File: src/rtl/tlul_reg_bridge.sv
// ---------------------------------------------------------------------------
// tlul_pkg / tlul_reg_bridge
//
// Purpose: bridges one TL-UL device port to a simple register strobe
// interface. It keeps one transaction outstanding at a time. Requests that
// are malformed are answered directly with an error and never reach the
// register target. A cycle counter limits how long an access can stall, so a
// target that never answers cannot hang the bus.
//
// Ports:
//   clk_i, rst_ni  single clock, asynchronous active-low reset
//   tl_i / tl_o    TL-UL request in / response out (a_ready, d_* channel)
//   re_o / we_o    read / write strobe, held while the access is pending
//   addr_o         captured a_address[AW-1:0]
//   wdata_o, be_o  captured write data and byte enables
//   rdata_i        read data, sampled when reg_ready_i=1
//   reg_ready_i    target has completed the current access
//   error_i        target error, sampled when reg_ready_i=1
// ---------------------------------------------------------------------------
package tlul_pkg;
    typedef struct packed {
        logic        a_valid;
        logic [2:0]  a_opcode;
        logic [2:0]  a_param;
        logic [1:0]  a_size;
        logic [7:0]  a_source;
        logic [31:0] a_address;
        logic [3:0]  a_mask;
        logic [31:0] a_data;
        logic        d_ready;
    } tl_h2d_t;

    typedef struct packed {
        logic        d_valid;
        logic [2:0]  d_opcode;
        logic [2:0]  d_param;
        logic [1:0]  d_size;
        logic [7:0]  d_source;
        logic        d_sink;
        logic [31:0] d_data;
        logic        d_error;
        logic        a_ready;
    } tl_d2h_t;

    localparam logic [2:0] PutFullData    = 3'd0;
    localparam logic [2:0] PutPartialData = 3'd1;
    localparam logic [2:0] Get            = 3'd4;
    localparam logic [2:0] AccessAck      = 3'd0;
    localparam logic [2:0] AccessAckData  = 3'd1;
endpackage

module tlul_reg_bridge #(
    parameter int AW            = 8,
    parameter int TimeoutCycles = 255
) (
    input  logic              clk_i,
    input  logic              rst_ni,
    input  tlul_pkg::tl_h2d_t tl_i,
    output tlul_pkg::tl_d2h_t tl_o,
    output logic              re_o,
    output logic              we_o,
    output logic [AW-1:0]     addr_o,
    output logic [31:0]       wdata_o,
    output logic [3:0]        be_o,
    input  logic [31:0]       rdata_i,
    input  logic              reg_ready_i,
    input  logic              error_i
);
    import tlul_pkg::*;

    localparam logic [7:0] CntLast = 8'(TimeoutCycles - 1);

    typedef enum logic [1:0] {IDLE, ACCESS, RESP} state_e;

    state_e        state_q, state_d;
    logic [2:0]    opcode_q;
    logic [1:0]    size_q;
    logic [7:0]    source_q;
    logic [AW-1:0] addr_q;
    logic [3:0]    mask_q;
    logic [31:0]   wdata_q;
    logic [31:0]   rdata_q;
    logic          err_q;
    logic [7:0]    cnt_q;

    logic accept, in_get, in_putf, in_putp, acc_err, is_get_q, is_put_q, timeout;

    assign accept   = (state_q == IDLE) && tl_i.a_valid;
    assign in_get   = (tl_i.a_opcode == Get);
    assign in_putf  = (tl_i.a_opcode == PutFullData);
    assign in_putp  = (tl_i.a_opcode == PutPartialData);
    assign acc_err  = !(in_get || in_putf || in_putp)
                   || (tl_i.a_address[1:0] != 2'b00)
                   || (tl_i.a_size == 2'd3)
                   || (in_putf && (tl_i.a_mask != 4'hF));
    assign is_get_q = (opcode_q == Get);
    assign is_put_q = (opcode_q == PutFullData) || (opcode_q == PutPartialData);
    // Completion from the target wins over a timeout on the same cycle.
    assign timeout  = (state_q == ACCESS) && !reg_ready_i && (cnt_q == CntLast);

    always_ff @(posedge clk_i or negedge rst_ni) begin
        if (!rst_ni) state_q <= IDLE;
        else         state_q <= state_d;
    end

    always_comb begin
        state_d = state_q;
        unique case (state_q)
            IDLE:    if (accept) state_d = acc_err ? RESP : ACCESS;
            ACCESS:  if (reg_ready_i || timeout) state_d = RESP;
            RESP:    if (tl_i.d_ready) state_d = IDLE;
            default: state_d = IDLE;
        endcase
    end

    // Captured request and response data. rdata_q is cleared on accept so
    // writes and accept-time errors return zero data.
    always_ff @(posedge clk_i or negedge rst_ni) begin
        if (!rst_ni) begin
            opcode_q <= '0;
            size_q   <= '0;
            source_q <= '0;
            addr_q   <= '0;
            mask_q   <= '0;
            wdata_q  <= '0;
            rdata_q  <= '0;
            err_q    <= 1'b0;
            cnt_q    <= '0;
        end else if (accept) begin
            opcode_q <= tl_i.a_opcode;
            size_q   <= tl_i.a_size;
            source_q <= tl_i.a_source;
            addr_q   <= tl_i.a_address[AW-1:0];
            mask_q   <= tl_i.a_mask;
            wdata_q  <= tl_i.a_data;
            rdata_q  <= '0;
            err_q    <= acc_err;
            cnt_q    <= '0;
        end else if (state_q == ACCESS) begin
            if (reg_ready_i) begin
                rdata_q <= (is_get_q && !error_i) ? rdata_i : 32'h0;
                err_q   <= error_i;
            end else if (timeout) begin
                rdata_q <= '0;
                err_q   <= 1'b1;
            end else begin
                cnt_q   <= cnt_q + 8'd1;
            end
        end
    end

    // Only well-formed Get/Put requests reach ACCESS, so any non-Get there
    // is a Put.
    assign re_o    = (state_q == ACCESS) && is_get_q;
    assign we_o    = (state_q == ACCESS) && !is_get_q;
    assign addr_o  = addr_q;
    assign wdata_o = wdata_q;
    assign be_o    = mask_q;

    always_comb begin
        tl_o         = '0;
        tl_o.a_ready = (state_q == IDLE);
        if (state_q == RESP) begin
            tl_o.d_valid  = 1'b1;
            tl_o.d_opcode = is_put_q ? AccessAck : AccessAckData;
            tl_o.d_size   = size_q;
            tl_o.d_source = source_q;
            tl_o.d_data   = rdata_q;
            tl_o.d_error  = err_q;
        end
    end
endmodule
File: config.mk
export PLATFORM = ihp-sg13g2
export DESIGN_NAME = tlul_reg_bridge
export DESIGN_NICKNAME = d
export VERILOG_FILES = /design/src/rtl/tlul_reg_bridge.sv
export SDC_FILE = /design/constraint.sdc
export NUM_CORES = 1
export LEC_CHECK = 0
export BUFFER_PORTS_ARGS = -buffer_cell sg13g2_buf_2
export CORE_UTILIZATION = 30
export CTS_CLUSTER_DIAMETER = 100
export DETAILED_ROUTE_END_ITERATION = 10
export PLACE_DENSITY = 0.63
export SLEW_MARGIN = 20
export SYNTH_ARGS = -nofsm -noshare
export SYNTH_HDL_FRONTEND = slang
export SYNTH_SLANG_ARGS = --single-unit
File: constraint.sdc
create_clock -name clk_i -period 1 [get_ports clk_i]
set_input_delay 0.05 -clock clk_i [delete_from_list [all_inputs] [get_ports clk_i]]
set_output_delay 0.05 -clock clk_i [all_outputs]
set_load 0.05 [all_outputs]
## After elaboration in Yosys (flattened, before gate mapping)

Cells that the tools add are included.

| word-level totals | value |
|---|---|
| register bits | 100 |
| bits of input ports | 122 |
| output and inout port bits | 98 |
| word-level logic and storage cells | 74 |

| cells by class | value |
|---|---|
| $add $sub $neg | 1 |
| equal/unequal tests | 14 |
| mux-type cells | 22 |
| reduce and logical (&&, ||, !) cells | 27 |

Operator list:

| kind | count |
|---|---|
| 32-bit 2-to-1 mux | 5 |
| 33-bit 2-to-1 mux | 1 |
| 8-bit 2-to-1 mux | 4 |
| 10-bit 2-to-1 mux | 1 |
| 8-bit by 1-bit adder with 8-bit output, second input constant | 1 |
| 8-bit equality test, second input constant | 1 |
| 2-bit 2-to-1 mux | 4 |
| 1-bit logical AND | 7 |
| 1-bit logical OR | 7 |
| 3-bit by 1-bit equality test with 1-bit output, second input constant | 2 |
| 3-bit equality test, second input constant | 2 |
| 3-bit logical NOT | 2 |
| 2-bit by 1-bit != test with 1-bit output, second input constant | 3 |
| 2-bit one-hot mux with 3 select lines | 1 |
| 3-bit AND reduction | 2 |
| 1-bit 2-to-1 mux | 5 |
| 2-bit equality test, second input constant | 2 |
| 1-bit logical NOT | 4 |
| 4-bit 2-to-1 mux | 1 |
| 2-bit != test, second input constant | 2 |
| 4-bit != test, second input constant | 1 |
| 2-bit nonzero test | 2 |
| 3-bit nonzero test | 1 |
| 2-bit by 1-bit equality test with 1-bit output, second input constant | 1 |
| 2 further kinds | 2 |

## Depth between registers and ports, before layout

Gate-level depths: netlist of the first run.

| logic depth | value |
|---|---|
| depth in word-level cells | 10 |
| depth in mapped cells | 7 |
| mapped depth without buffers | 5 |

## Worst setup path before layout of the first run

No wires, ideal clock.

| timing | value |
|---|---|
| path type | register to output |
| from | reg state_q[1] |
| to | out tl_o[35] (netlist bit) |
| arrival | 992 ps |
| data required time | 950 ps |
| path slack | -42 ps |
| cell stages (with the launch flop) | 5 |
| path buffers | 2 |
| cell sequence | dfrbpq_1 > nor2b_1 > buf_1 > buf_1 > and2_1 |

RTL lines:

| element | RTL line | source |
|---|---|---|
| from (decl) | 75 | `state_e state_q, state_d;` |
| from (signal assigned) | 103 | `else state_q <= state_d;` |
| to (decl) | 59 | `output tlul_pkg::tl_d2h_t tl_o,` |

==> results of run 1 <==
-- per-layer routing --
metal / track usage / up-vias
Metal1: - / 2149
Metal3: 0.119 / 83
Metal5: 0 / -
Metal4: 0.00159 / 0
Metal2: 0.206 / 1904
-- worst max-delay path by stage --
stage,start,end,slack [ps],depth (start not counted)
floorplan,state_q[0]$_DFFE_PN0P_,cnt_q[6]$_DFFE_PN0P_,10,5
global placement,cnt_q[1]$_DFFE_PN0P_,rdata_q[13]$_DFFE_PN0P_,-90,8
detailed placement,cnt_q[2]$_DFFE_PN0P_,rdata_q[18]$_DFFE_PN0P_,-150,8
CTS,state_q[1]$_DFFE_PN0P_,tl_o[28],-180,6
global route,state_q[1]$_DFFE_PN0P_,tl_o[2],-240,6
finish,state_q[1]$_DFFE_PN0P_,tl_o[6],-180,6
-- per-stage QoR --
step	std cells	hold WS, ps
after global routing	783	76.8
after floorplan	394	147
after global placement	644	222
after CTS	782	44.5
after detailed placement	644	225
final	783	68.2
-- critical path, stage by stage, from the launching register on --
cell,delay (ps)
dfrbpq_2,180
buf_1,70
nor2b_2,150
buf_8,130
buf_8,80
and2_1,110
buf_8,100
-- where the power goes --
part           switching (mW)  internal, mW  total (mW)
logic                    2.18          2.21        4.39
clock network            1.22          2.43        3.65
registers               0.274          6.40        6.67
-- Yosys cell counts (4+ instances only) --
master / n
dfrbpq_1: 100
nand2_1: 72
mux2_1: 57
and2_1: 43
o21ai_1: 39
buf_1: 18
nor2_1: 15
inv_1: 7
buf_2: 5
buf_4: 5
xnor2_1: 4
xor2_1: 4
-- what timing repair did --
action,CTS,global route
endpoints found under the setup margin,127,145
hold buffers,90,0
resized for setup,193,41
pin swaps,37,9
endpoints found under the hold margin,90,0
setup buffers,21,7
-- placed cells by master (no fill, tap or decap) --
master         Yosys  final
buf_8              0     73
or3_1              1      1
nor4_1             1      1
and2_1            43     30
inv_1              7     19
nand2b_1           2      1
nor2_1            15     13
nand3b_1           1      1
nor2b_2            0      1
a21oi_2            0      1
nand2b_2           0      1
xnor2_1            4      4
or2_2              0      1
dfrbpq_1         100     98
nand2_2            0     24
buf_2              5    150
tielo              1      6
buf_1             18     51
nand2_1           72     48
dlygate4sd3_1      0     90
nand3_1            2      2
mux2_1            57     57
o21ai_1           39     39
nor4_2             3      3
buf_16             0     41
nor3_2             0      1
nor2_2             0      2
a22oi_1            2      2
dfrbpq_2           0      2
nand4_1            3      3
xor2_1             4      4
and2_2             0     13
-- sequential cells by signal, indices dropped and copies added (netlist names) --
name	count
cnt_q	8
addr_o	8
opcode_q	3
be_o	4
state_q	2
err_q	1
source_q	8
size_q	2
rdata_q	32
wdata_o	32
-- logic make-up (layout without fill, tap and decap cells) --
| kind of cell | Yosys count | after routing | synth area share |
|---|---|---|---|
| AOI/OAI and AO/OA | 42 | 42 | 0.0484 |
| buffers and inverters | 35 | 424 | 0.0361 |
| muxes | 57 | 57 | 0.130 |
| and+or+nand+nor | 146 | 146 | 0.153 |
| other | 1 | 6 | 0.000913 |
| xor gates and xnor gates | 8 | 8 | 0.0146 |
| DFF | 100 | 100 | 0.616 |
-- final cells by class --
cell class | count | area (um^2) | area share
Tie cell | 6 | 43.5 | 0.00296
Clock inverter | 12 | 65.3 | 0.00444
Multi-Input combinational cell | 253 | 2900 | 0.197
Clock buffer | 17 | 749 | 0.0509
Timing Repair Buffer | 388 | 6030 | 0.410
Sequential cell | 100 | 4900 | 0.333
Inverter | 7 | 38.1 | 0.00259
==> flow_summary.toml, run 1 <==
[grt]
grt_pass1_wl_um = 34400
grt_max_degree = 17
grt_use_total = 0.0792
first_global_vias = 4488
grt-ovfl-total = 0
antenna_found_initial = 0

[logic_synthesis]
avgSynthCellArea_um2 = 20.4
synth_cells = 389
synth_area_leaders = "dfrbpq_1 62%, mux2_1 13%, nand2_1 6.6%"
ys_seq_area_frac = 0.616
yosysTopAreaCell = "dfrbpq_1"
yosys_warnings = 1
synth_cell_types = 25
yosysTopAreaCellShare = 0.616
syn-cell-area_um2 = 7950
synthFlopType = "dfrbpq_1"
synth_seq_cells = 100

[critical_path]
r2r_start = "state_q[1]$_DFFE_PN0P_"
arrival_ps = 1130
r2r_cells = 8
startpoint_type = "register"
critPathRequiredTime_ps = 950
r2r_setup_slack_ps = -170
critPathKind = "register to primary output"
timing.rr.end = "rdata_q[4]$_DFFE_PN0P_"
worstPathMaxFanout = 8
cp-end-kind = "primary output"

[sta]
rsz0062_at_grt = "yes"
max_slew_margin = 0.908
drv_fanout = 1
tns_ps = -15820
worst_clock_skew_ps = 4.84
fin_ws_ps = -178
max_clock_freq_ghz = 0.849
tightestPinTransition_ps = 230
period_minus_slack_ps = 1180
maxSlewViolCount = 0
setup_violations = 129
fin_crit_sh = 1.18
final-hold-violation-count = 0

[pwr]
vdd.ir_drop.worst_mv = 9.59
power_leakage_nw = 882
power.density_nw_per_um2 = 999
power_mw = 14.7

[final_layout]
syn_to_final_growth_pct = 85.3
diodes = 0
utilization = 0.572
fin_nets = 895
drive_above_1_share = 0.400
fin_area_um2 = 14700
fillers = 1236

[routing]
routed-via-count = 4136
drt_iter0_markers = 138
avgViaCountPerCell = 5.28
top_layer_used = "Metal4"
wl_per_cell_um = 29.9
metal2_length_um = 13400
detail-route-antenna-nets = 0
wl_metal3_um = 9600
wl_metal4_um = 443
first_pass_iters = 4
drc_errors = 0
drt_wl_total_um = 23400

[clocking]
htreeDepth = 4
cts_buffer_depth = 2
clkLatencyLatePin_ps = 300
cts_tree = "built"
numCtsBuffers = 17
path_clk_slew_ps = 30
clock_sinks = 100
clockRootBuffer = "buf_8"

[min_path]
min_to = "err_q$_DFFE_PN0P_"
min_path_cells = 4
hold_start = "reg_ready_i"
hold_class = "primary input to register"

[floorplan]
start_util = 0.309
die_w_um = 198
num_rows = 42
num_io_pins = 220
die-area_um2 = 39100
nWellTaps = 0
die_h_um = 198
core_um2 = 25800

[placement]
port_buffers = 186
gp_congestion = 0.568
place_hpwl_um = 15400
place_area_um2 = 10400
dp_slack_ps = -145

[flow_run]
maxCapViolCount = 0

[run_status]
run_status = "complete, but fails checks"
violations = "max-fanout violations, negative setup slack"
(Power assumes the default switching activity.)
==> run 2: changes to the inputs <==
--- a/config.mk
+++ b/config.mk
@@ -6,7 +6,9 @@
 export NUM_CORES = 1
 export LEC_CHECK = 0
 export BUFFER_PORTS_ARGS = -buffer_cell sg13g2_buf_2
+export CAP_MARGIN = 10
 export CORE_UTILIZATION = 30
+export CTS_BUF_LIST = sg13g2_buf_8
 export CTS_CLUSTER_DIAMETER = 100
 export DETAILED_ROUTE_END_ITERATION = 10
 export PLACE_DENSITY = 0.63
==> flow_summary.toml, run 2 (synthesized netlist as in run 1, its figures left out) <==
[floorplan]
die_w_um = 198
num_rows = 42
nWellTaps = 0
die_h_um = 198
die-area_um2 = 39100
core_um2 = 25800
start_util = 0.309
num_io_pins = 220

[pwr]
power_mw = 13.1
power.density_nw_per_um2 = 947
power_leakage_nw = 906
vdd.ir_drop.worst_mv = 14.0

[final_layout]
fin_nets = 881
final-instance-count-excl-fill = 769
syn_to_final_growth_pct = 74.3
diodes = 0
layout_common_cells = "147 x buf_2, 98 x dfrbpq_1, 89 x buf_8"
drive_above_1_share = 0.384
layout_commonest_cell = "buf_2"

[sta]
rsz0062_at_grt = "yes"
drv_fanout = 1
maxSlewViolCount = 0
setup_violations = 121
worst_clock_skew_ps = 4.45
fin_ws_ps = -167
fin_crit_sh = 1.17
period_minus_slack_ps = 1170
tightestPinTransition_ps = 227
max_clock_freq_ghz = 0.857
max_slew_margin = 0.909
final-hold-violation-count = 0
tns_ps = -9590

[routing]
metal2_length_um = 12400
wl_metal4_um = 274
first_pass_iters = 4
drc_errors = 0
routed-via-count = 4080
wl_metal3_um = 9500
wl_per_cell_um = 28.9
detail-route-antenna-nets = 0
avgViaCountPerCell = 5.31
drt_iter0_markers = 175
drt_wl_total_um = 22200

[critical_path]
worstPathMaxFanout = 8
r2r_start = "cnt_q[2]$_DFFE_PN0P_"
arrival_ps = 1270
cp-end-kind = "register"
timing.rr.end = "rdata_q[6]$_DFFE_PN0P_"
critPathRequiredTime_ps = 1100
r2r_setup_slack_ps = -170
r2r_cells = 7
critPathKind = "register to register"
startpoint_type = "register"

[min_path]
hold_start = "tl_i[30]"
hold_class = "primary input to register"
min_path_cells = 2
min_to = "wdata_o[29]$_DFFE_PN0P_"

[grt]
grt-ovfl-total = 0
first_global_vias = 4375
antenna_found_initial = 0
grt_use_total = 0.0741
grt_max_degree = 17
grt_pass1_wl_um = 32400

[clocking]
numCtsBuffers = 17
cts_tree = "built"
clock_sinks = 100
clockRootBuffer = "buf_8"
cts_buffer_depth = 2
htreeDepth = 4
clkLatencyLatePin_ps = 240
path_clk_slew_ps = 30

[placement]
place_hpwl_um = 15400
port_buffers = 186
gp_congestion = 0.568
dp.cells = 644

[run_status]
violations = "max-fanout violations, negative setup slack"
run_status = "complete, but fails checks"

[flow_run]
maxCapViolCount = 0
==> run 2: cell count changes in the layout (fill, tap and decap cells not counted), moves of 3 or more <==
cell,delta
buf_1,+3
buf_8,+16
buf_4,+3
nand2_1,+13
buf_2,-3
dlygate4sd3_1,-8
buf_16,-25
nand2_2,-13
==> run 2: layout make-up <==
class	count	area, um^2
Clock buffer	17	401
Sequential cell	100	4900
Fill cell	1327	11900
Clock inverter	12	65.3
Timing Repair Buffer	374	5530
Inverter	7	39.9
Multi-Input combinational cell	253	2870
Tie cell	6	43.5
==> run 2: critical path, stage by stage (launching register included) <==
cell and delay [ps]:
dfrbpq_1 200, nand4_1 180, nor4_2 170, o21ai_1 120
buf_8 130, buf_16 90, buf_16 70, o21ai_1 90
==> run 2: report_power, final <==
part           switching, mW  internal (mW)  total, mW
Combinational           2.13           2.03       4.16
Clock                   1.02           1.28       2.30
Sequential             0.275           6.39       6.67
==> run 2: layer usage <==
layer / vias to the layer above / share of wire / track usage
Metal5: - / 0.0014 / 0
Metal3: 78 / 0.43 / 0.117
Metal1: 2123 / - / -
Metal4: 6 / 0.012 / 0
Metal2: 1873 / 0.56 / 0.186
==> run 2: how the worst max path moves through the flow <==
stage                      startpoint                       to  depth (start not counted)
2_1_floorplan  state_q[0]$_DFFE_PN0P_     cnt_q[6]$_DFFE_PN0P_                          5
3_3_place_gp     cnt_q[1]$_DFFE_PN0P_  rdata_q[13]$_DFFE_PN0P_                          8
3_5_place_dp     cnt_q[2]$_DFFE_PN0P_  rdata_q[18]$_DFFE_PN0P_                          8
4_1_cts        state_q[1]$_DFFE_PN0P_                 tl_o[41]                          6
5_1_grt          cnt_q[2]$_DFFE_PN0P_   rdata_q[6]$_DFFE_PN0P_                          7
6_report         cnt_q[2]$_DFFE_PN0P_   rdata_q[6]$_DFFE_PN0P_                          7
==> run 2: through the flow <==
stage                     hold WS, ps  setup WS [ps]  instance area [um^2]   util
after floorplan                   147           9.57                  7990      -
after global placement            222          -91.6                 10400  0.405
after detailed placement          225           -145                 10400  0.405
after CTS                     0.00649           -144                 13200  0.512
after global routing             1.91           -232                 13900  0.538
final                            20.9           -167                 13900  0.538
==> run 2: what timing repair did <==
action / 4_1_cts / 5_1_grt
hold endpoints to repair: 76 / 6
gates cloned: 0 / 0
setup buffers: 10 / 5
gates resized for setup: 128 / 69
setup endpoints to repair: 128 / 145
hold buffers: 76 / 6
pin swaps: 12 / 15
